$ cat config.mk
export PLATFORM = ihp-sg13g2
export DESIGN_NAME = param_commit_ctrl
export DESIGN_NICKNAME = d
export VERILOG_FILES = /design/src/rtl/param_commit_pkg.sv /design/src/rtl/param_commit_ctrl_edge_sync_detect.sv /design/src/rtl/param_commit_ctrl.sv
export SDC_FILE = /design/constraint.sdc
export NUM_CORES = 2
export LEC_CHECK = 0
export BUFFER_PORTS_ARGS = -buffer_cell sg13g2_buf_2
export CAP_MARGIN = 5
export CORE_UTILIZATION = 30
export CTS_CLUSTER_DIAMETER = 120
export CTS_CLUSTER_SIZE = 5
export DETAILED_ROUTE_END_ITERATION = 16
export GPL_TIMING_DRIVEN = 0
export PLACE_DENSITY = 0.56
export SYNTH_ARGS = -nofsm -noshare
export SYNTH_HDL_FRONTEND = slang
export SYNTH_SLANG_ARGS = --single-unit
$ cat constraint.sdc
create_clock -name clk -period 17.5 [get_ports clk]
set_input_delay 0.875 -clock clk [delete_from_list [all_inputs] [get_ports clk]]
set_output_delay 0.875 -clock clk [all_outputs]
set_load 0.1 [all_outputs]
$ cat src/rtl/param_commit_pkg.sv
// +----------------------------------------------------------------------------+
// | param_commit_pkg : shared state encoding, slot map and default values for  |
// |                    the parameter commit controller.                        |
// | Rev 1.0                                                                    |
// +----------------------------------------------------------------------------+
`default_nettype none

package param_commit_pkg;

  typedef enum logic [1:0] {
    ST_IDLE   = 2'd0,
    ST_ARMED  = 2'd1,
    ST_COMMIT = 2'd2
  } commit_state_t;

  localparam int SLOT_PPS_IA      = 1;
  localparam int SLOT_PPS_II      = 2;
  localparam int SLOT_GAIN        = 3;
  localparam int SLOT_GAMMA_DYN   = 4;
  localparam int SLOT_GAMMA_STA   = 5;
  localparam int SLOT_GAIN_MN     = 6;
  localparam int SLOT_DELAY_CNT   = 7;
  localparam int SLOT_BDAMP_CHAIN = 13;
  localparam int SLOT_BDAMP_2     = 14;
  localparam int SLOT_BDAMP_1     = 15;

  // IEEE-754 single precision defaults (0.9, 80.0 and three small damping terms)
  localparam logic [31:0] DEF_F0P9   = 32'h3F66_6666;
  localparam logic [31:0] DEF_F80    = 32'h42A0_0000;
  localparam logic [31:0] DEF_BDAMP1 = 32'h3E71_4120;
  localparam logic [31:0] DEF_BDAMP2 = 32'h3D14_4674;
  localparam logic [31:0] DEF_BDAMPC = 32'h3C58_44D0;

endpackage

`default_nettype wire

$ cat src/rtl/param_commit_ctrl_edge_sync_detect.sv
// +----------------------------------------------------------------------------+
// | edge_sync_detect : 2-FF synchroniser with registered rising-edge pulse.    |
// | Rev 1.0                                                                    |
// +----------------------------------------------------------------------------+
`default_nettype none

module edge_sync_detect (
  input  logic clk,
  input  logic reset_global,
  input  logic i_async,
  output logic o_rise
);

  logic r_meta;
  logic r_sync;
  logic r_prev;
  logic r_rise;

  always_ff @(posedge clk or posedge reset_global) begin
    if (reset_global) begin
      r_meta <= 1'b0;
      r_sync <= 1'b0;
      r_prev <= 1'b0;
      r_rise <= 1'b0;
    end else begin
      r_meta <= i_async;
      r_sync <= r_meta;
      r_prev <= r_sync;
      r_rise <= r_sync & ~r_prev;
    end
  end

  assign o_rise = r_rise;

endmodule

`default_nettype wire

$ cat src/rtl/param_commit_ctrl.sv
// +----------------------------------------------------------------------------+
// | param_commit_ctrl : shadow/active parameter bank committed atomically on   |
// |                     sim_clk boundaries. Optional PARAM_COMMIT_READBACK_EN. |
// | Rev 1.0                                                                    |
// +----------------------------------------------------------------------------+
`default_nettype none

module param_commit_ctrl
  import param_commit_pkg::*;
#(
  parameter int                      NSLOT      = 16,
  parameter logic [32*NSLOT-1:0]     RESET_VALS = {NSLOT{32'h0}}
) (
  input  logic                       clk,
  input  logic                       reset_global,
  input  logic                       reset_sim,
  input  logic [NSLOT-1:0]           trig,
  input  logic [15:0]                data_lo,
  input  logic [15:0]                data_hi,
  input  logic                       sim_clk,
  output logic [32*NSLOT-1:0]        params,
  output logic [NSLOT-1:0]           dirty,
  output logic                       commit_pulse,
  output logic                       boundary
`ifdef PARAM_COMMIT_READBACK_EN
  ,
  input  logic [$clog2(NSLOT)-1:0]   rd_sel,
  output logic [31:0]                rd_data
`endif
);

  commit_state_t r_state;
  commit_state_t w_state_next;

  logic [31:0]      r_shadow [NSLOT];
  logic [31:0]      r_active [NSLOT];
  logic [NSLOT-1:0] r_dirty;
  logic [NSLOT-1:0] w_commit_mask;
  logic [NSLOT-1:0] w_dirty_next;
  logic [31:0]      w_wr_val;
  logic             w_commit;
  logic             w_boundary;

  edge_sync_detect u_sim_clk_edge (
    .clk          (clk),
    .reset_global (reset_global),
    .i_async      (sim_clk),
    .o_rise       (w_boundary)
  );

  assign w_wr_val = {data_hi, data_lo};

  // A slot written in the commit cycle itself is excluded: its new value waits for the next boundary.
  assign w_commit_mask = (w_boundary | reset_sim) ? (r_dirty & ~trig) : '0;
  assign w_commit      = |w_commit_mask;
  assign w_dirty_next  = (r_dirty & ~w_commit_mask) | trig;

  always_ff @(posedge clk or posedge reset_global) begin
    if (reset_global) begin
      r_dirty <= '0;
      r_state <= ST_IDLE;
    end else begin
      r_dirty <= w_dirty_next;
      r_state <= w_state_next;
    end
  end

  always_comb begin
    w_state_next = r_state;
    case (r_state)
      ST_IDLE:   if (|trig) w_state_next = ST_ARMED;
      ST_ARMED:  if (w_commit) w_state_next = ST_COMMIT;
      ST_COMMIT: begin
        if (w_commit)           w_state_next = ST_COMMIT;
        else if (|w_dirty_next) w_state_next = ST_ARMED;
        else                    w_state_next = ST_IDLE;
      end
      default:   w_state_next = ST_IDLE;
    endcase
  end

  generate
    for (genvar i = 0; i < NSLOT; i++) begin : g_slot
      always_ff @(posedge clk or posedge reset_global) begin
        if (reset_global) begin
          r_shadow[i] <= RESET_VALS[32*i +: 32];
          r_active[i] <= RESET_VALS[32*i +: 32];
        end else begin
          if (trig[i])          r_shadow[i] <= w_wr_val;
          if (w_commit_mask[i]) r_active[i] <= r_shadow[i];
        end
      end
      assign params[32*i +: 32] = r_active[i];
    end
  endgenerate

`ifdef PARAM_COMMIT_READBACK_EN
  logic [31:0] r_rd_data;

  always_ff @(posedge clk or posedge reset_global) begin
    if (reset_global) r_rd_data <= 32'h0;
    else              r_rd_data <= r_dirty[rd_sel] ? r_shadow[rd_sel] : r_active[rd_sel];
  end

  assign rd_data = r_rd_data;
`endif

  assign dirty        = r_dirty;
  assign commit_pulse = (r_state == ST_COMMIT);
  assign boundary     = w_boundary;

endmodule

`default_nettype wire

==> results.cfg <==
[run_status]
outcome = finished with violations
failing_checks = fanout limit

[logic_synthesis]
yosys_warnings = 1
synth-compound-area-share_pct = 0.352
synthesis.area_um2 = 73300
muxShareOfSynthArea_pct = 25.3
yosys.area.top_type_share_pct = 69.9
synthDistinctLibCells = 22
post-synth-top-area-cell = sg13g2_dfrbpq_1
dominant_combinational_cell_family_by_area_after_synthesis = multiplexers
synth-simple-area-share_pct = 0.755
syn_nets = 2395
synth_seq_cells = 1046
syn_inst = 2343
netlist_top_cells_area = sg13g2_dfrbpq_1, sg13g2_mux2_1, sg13g2_buf_8
synth_xor_area_share_pct = 0.0198
synth_seq_area_share_pct = 69.9
syn_area_per_cell_um2 = 31.3

[cts]
worst_skew_pair.late_latency_ps = 460
htree_levels = 5
clock_sink_count = 1046
cts-root-buf = sg13g2_buf_16
cts.hold.buffers_added = 0
cts_repair_resize_count = 0
cts_tree = built
cts_setup_buffers = 0
cts_buffers = 260
clk_path_buf_depth = 4
cts.clk_slew.worst_paths_ps = 20

[layout]
final_cell_area_um2 = 92900
antennaDiodeCount = 0
multi_input_comb_area_um2 = 19400
layout-drive-gt1-share_pct = 26.2
synthesis_to_finish_area_growth_pct = 26.8
nNetsFinal = 3511
layout.area.seq_um2 = 51200
n_fill_cell = 13876

[pwr]
total_leakage_power_uw = 10.3
power.ir.vdd_worst_mv = 1.74
power-per-cell-area_nw_per_um2 = 94.1

[timing]
slew-limit-headroom_pct = 81.1
fin_tns_setup_ps = 0
timing.final.crit_share_pct = 12.1
max_transition_viols_final = 0
drv_fanout = 1
worst_clock_skew_ps = 35.5
setup_slack_ps = 15390
setup-violations-final = 0
timing.fmax_mhz = 474
fin_crit_ps = 2110
timing_worst_slew_pin_value_ps = 473
hold_viol = 0
rsz0062_at_grt = false

[placed_design]
dpl-instance-area_um2 = 80500
number_of_i_o_port_buffers = 533
post-place-ws_ps = 14800
dp_hpwl_um = 144000
gp_congestion = 0.540

[setup_path]
reg2reg_slack_ps = 15720
worst_ep_arrival_time_ps = 2380
cpMaxStageDelayCell = sg13g2_buf_1
worst_r2r_src = u_sim_clk_edge.o_rise$_DFF_PP0_
path_common_cell = sg13g2_buf_1
max_stage_delay_ps = 310
worst_ep_required_time_ps = 17770
endpoint_kind = async pin
worst_setup_path_start_kind = primary input
worst-r2r-cell-count = 9
timing.rr.end = params[87]$_DFFE_PP0P_
cp_cell_sequence = buf_2 > inv_2 > buf_1 > buf_1 > buf_1 > buf_1 > buf_1
path_class = in -> async
crit_fanout = 8

[job]
drv.max_cap_violation_count = 0

[grt]
grt_antenna_before_repair = 4
grt_overflow_total = 0
grt_pass1_vias = 25795
grt_first_pass_wirelength_um = 251000
grt_use_total_pct = 8.39
grt_max_degree = 17

[hold_path]
worst_hold_startpoint = u_sim_clk_edge.r_meta$_DFF_PP0_
worst_hold_check_path_type = reg -> reg
holdPathStages = 0
hold_path_end = u_sim_clk_edge.r_sync$_DFF_PP0_

[floorplan]
top_level_ports = 582
design.die.area_um2 = 280000
dieWidth_um = 529
start_util_pct = 30.2
placement_rows = 130
chipHeight_um = 529
core_area_um2 = 243000
num_tap_cells = 0

[route]
drt_first_pass_iters = 4
per_cell_routed_wire_length_um = 53.3
post-route-drc-count = 0
totalWireLength_um = 185000
routed-via-count = 22388
detail_route.vias_per_cell = 6.44
ant_nets_after_route = 0
dr.first_iter.drc_count = 751
## layout by cell type, fill, tap and decap left out
| cell type | instances |
|---|---|
| sg13g2_nand4_1 | 6 |
| sg13g2_nor4_1 | 7 |
| sg13g2_buf_16 | 274 |
| sg13g2_a21o_1 | 17 |
| sg13g2_buf_4 | 12 |
| sg13g2_dfrbpq_1 | 1046 |
| sg13g2_nor4_2 | 2 |
| sg13g2_nor2_1 | 7 |
| sg13g2_inv_2 | 1 |
| sg13g2_inv_1 | 3 |
| sg13g2_a21oi_2 | 1 |
| sg13g2_mux2_1 | 1024 |
| sg13g2_o21ai_1 | 3 |
| sg13g2_nor2b_1 | 2 |
| sg13g2_buf_2 | 539 |
| sg13g2_buf_8 | 68 |
| sg13g2_nor2_2 | 11 |
| sg13g2_buf_1 | 433 |
| sg13g2_nor3_1 | 1 |
| sg13g2_xnor2_1 | 1 |
| sg13g2_nand3_1 | 1 |
| sg13g2_nand2b_1 | 13 |
| sg13g2_nand2b_2 | 3 |
## per-stage QoR
stage,hold slack [ps],total power [µW],util (%),instances
2_1_floorplan,184,5270,-,2343
3_3_place_gp,187,5750,32.2,2876
3_5_place_dp,188,5600,33.2,3197
4_1_cts,194,8780,38.3,3475
5_1_grt,200,8950,38.3,3475
6_report,194,8750,38.3,3475
## where the power goes
| group | switching, µW | internal (µW) |
|---|---|---|
| Clock | 902 | 2270 |
| Combinational | 1290 | 406 |
| Sequential | 167 | 3700 |
## routing by layer
metal	wire, µm	vias to the layer above	GRT usage [%]
Metal4	871	0	0.00294
Metal1	-	11411	-
Metal3	98000	141	16.1
Metal2	86400	10836	17.4
Metal5	0	-	0
## cell type report
cell class | count | share of cell area, %
flip-flops and latches | 1046 | 55.2
multi-input cells | 1099 | 20.9
clock buffers | 275 | 13.4
repair buffers | 854 | 7.71
plain buffers | 197 | 2.85
clock inverters | 3 | 0.0176
inverters | 1 | 0.00781
## cell usage after synthesis, drive strengths merged
cell    number
nor4         9
xnor2        1
inv          1
nand4        6
dfrbpq    1046
a21oi        1
nor3         1
nand3        1
nand2b      16
nor2b        2
buf        197
o21ai        3
nor2        18
mux2      1024
a21o        17
## flip-flops by register name, summed over array words and instances (netlist names)
| signal | count |
|---|---|
| u_sim_clk_edge.r_prev | 1 |
| r_shadow | 512 |
| r_state | 2 |
| u_sim_clk_edge.o_rise | 1 |
| params | 512 |
| u_sim_clk_edge.r_sync | 1 |
| dirty | 16 |
| u_sim_clk_edge.r_meta | 1 |
## cell families after synthesis
logic type,after synthesis
flops,1046
xor+xnor,1
compound gates,21
mux,1024
simple gates,53
buf+inv,198
## how the worst max path moves through the flow
stage	from	to	depth (start not counted)
2_1_floorplan	reset_global	dirty[0]$_DFF_PP0_	1
3_3_place_gp	reset_global	params[135]$_DFFE_PP0P_	2
3_5_place_dp	reset_global	params[266]$_DFFE_PP0P_	7
4_1_cts	reset_global	params[350]$_DFFE_PP0P_	7
5_1_grt	reset_global	r_shadow[502]$_DFFE_PP0P_	7
6_report	reset_global	r_shadow[126]$_DFFE_PP0P_	7
## critical path, delay by kind of cell
family | cells | cell delay [ps]
buffers and inverters | 7 | 1490
Power figures use the tool's default switching activity.
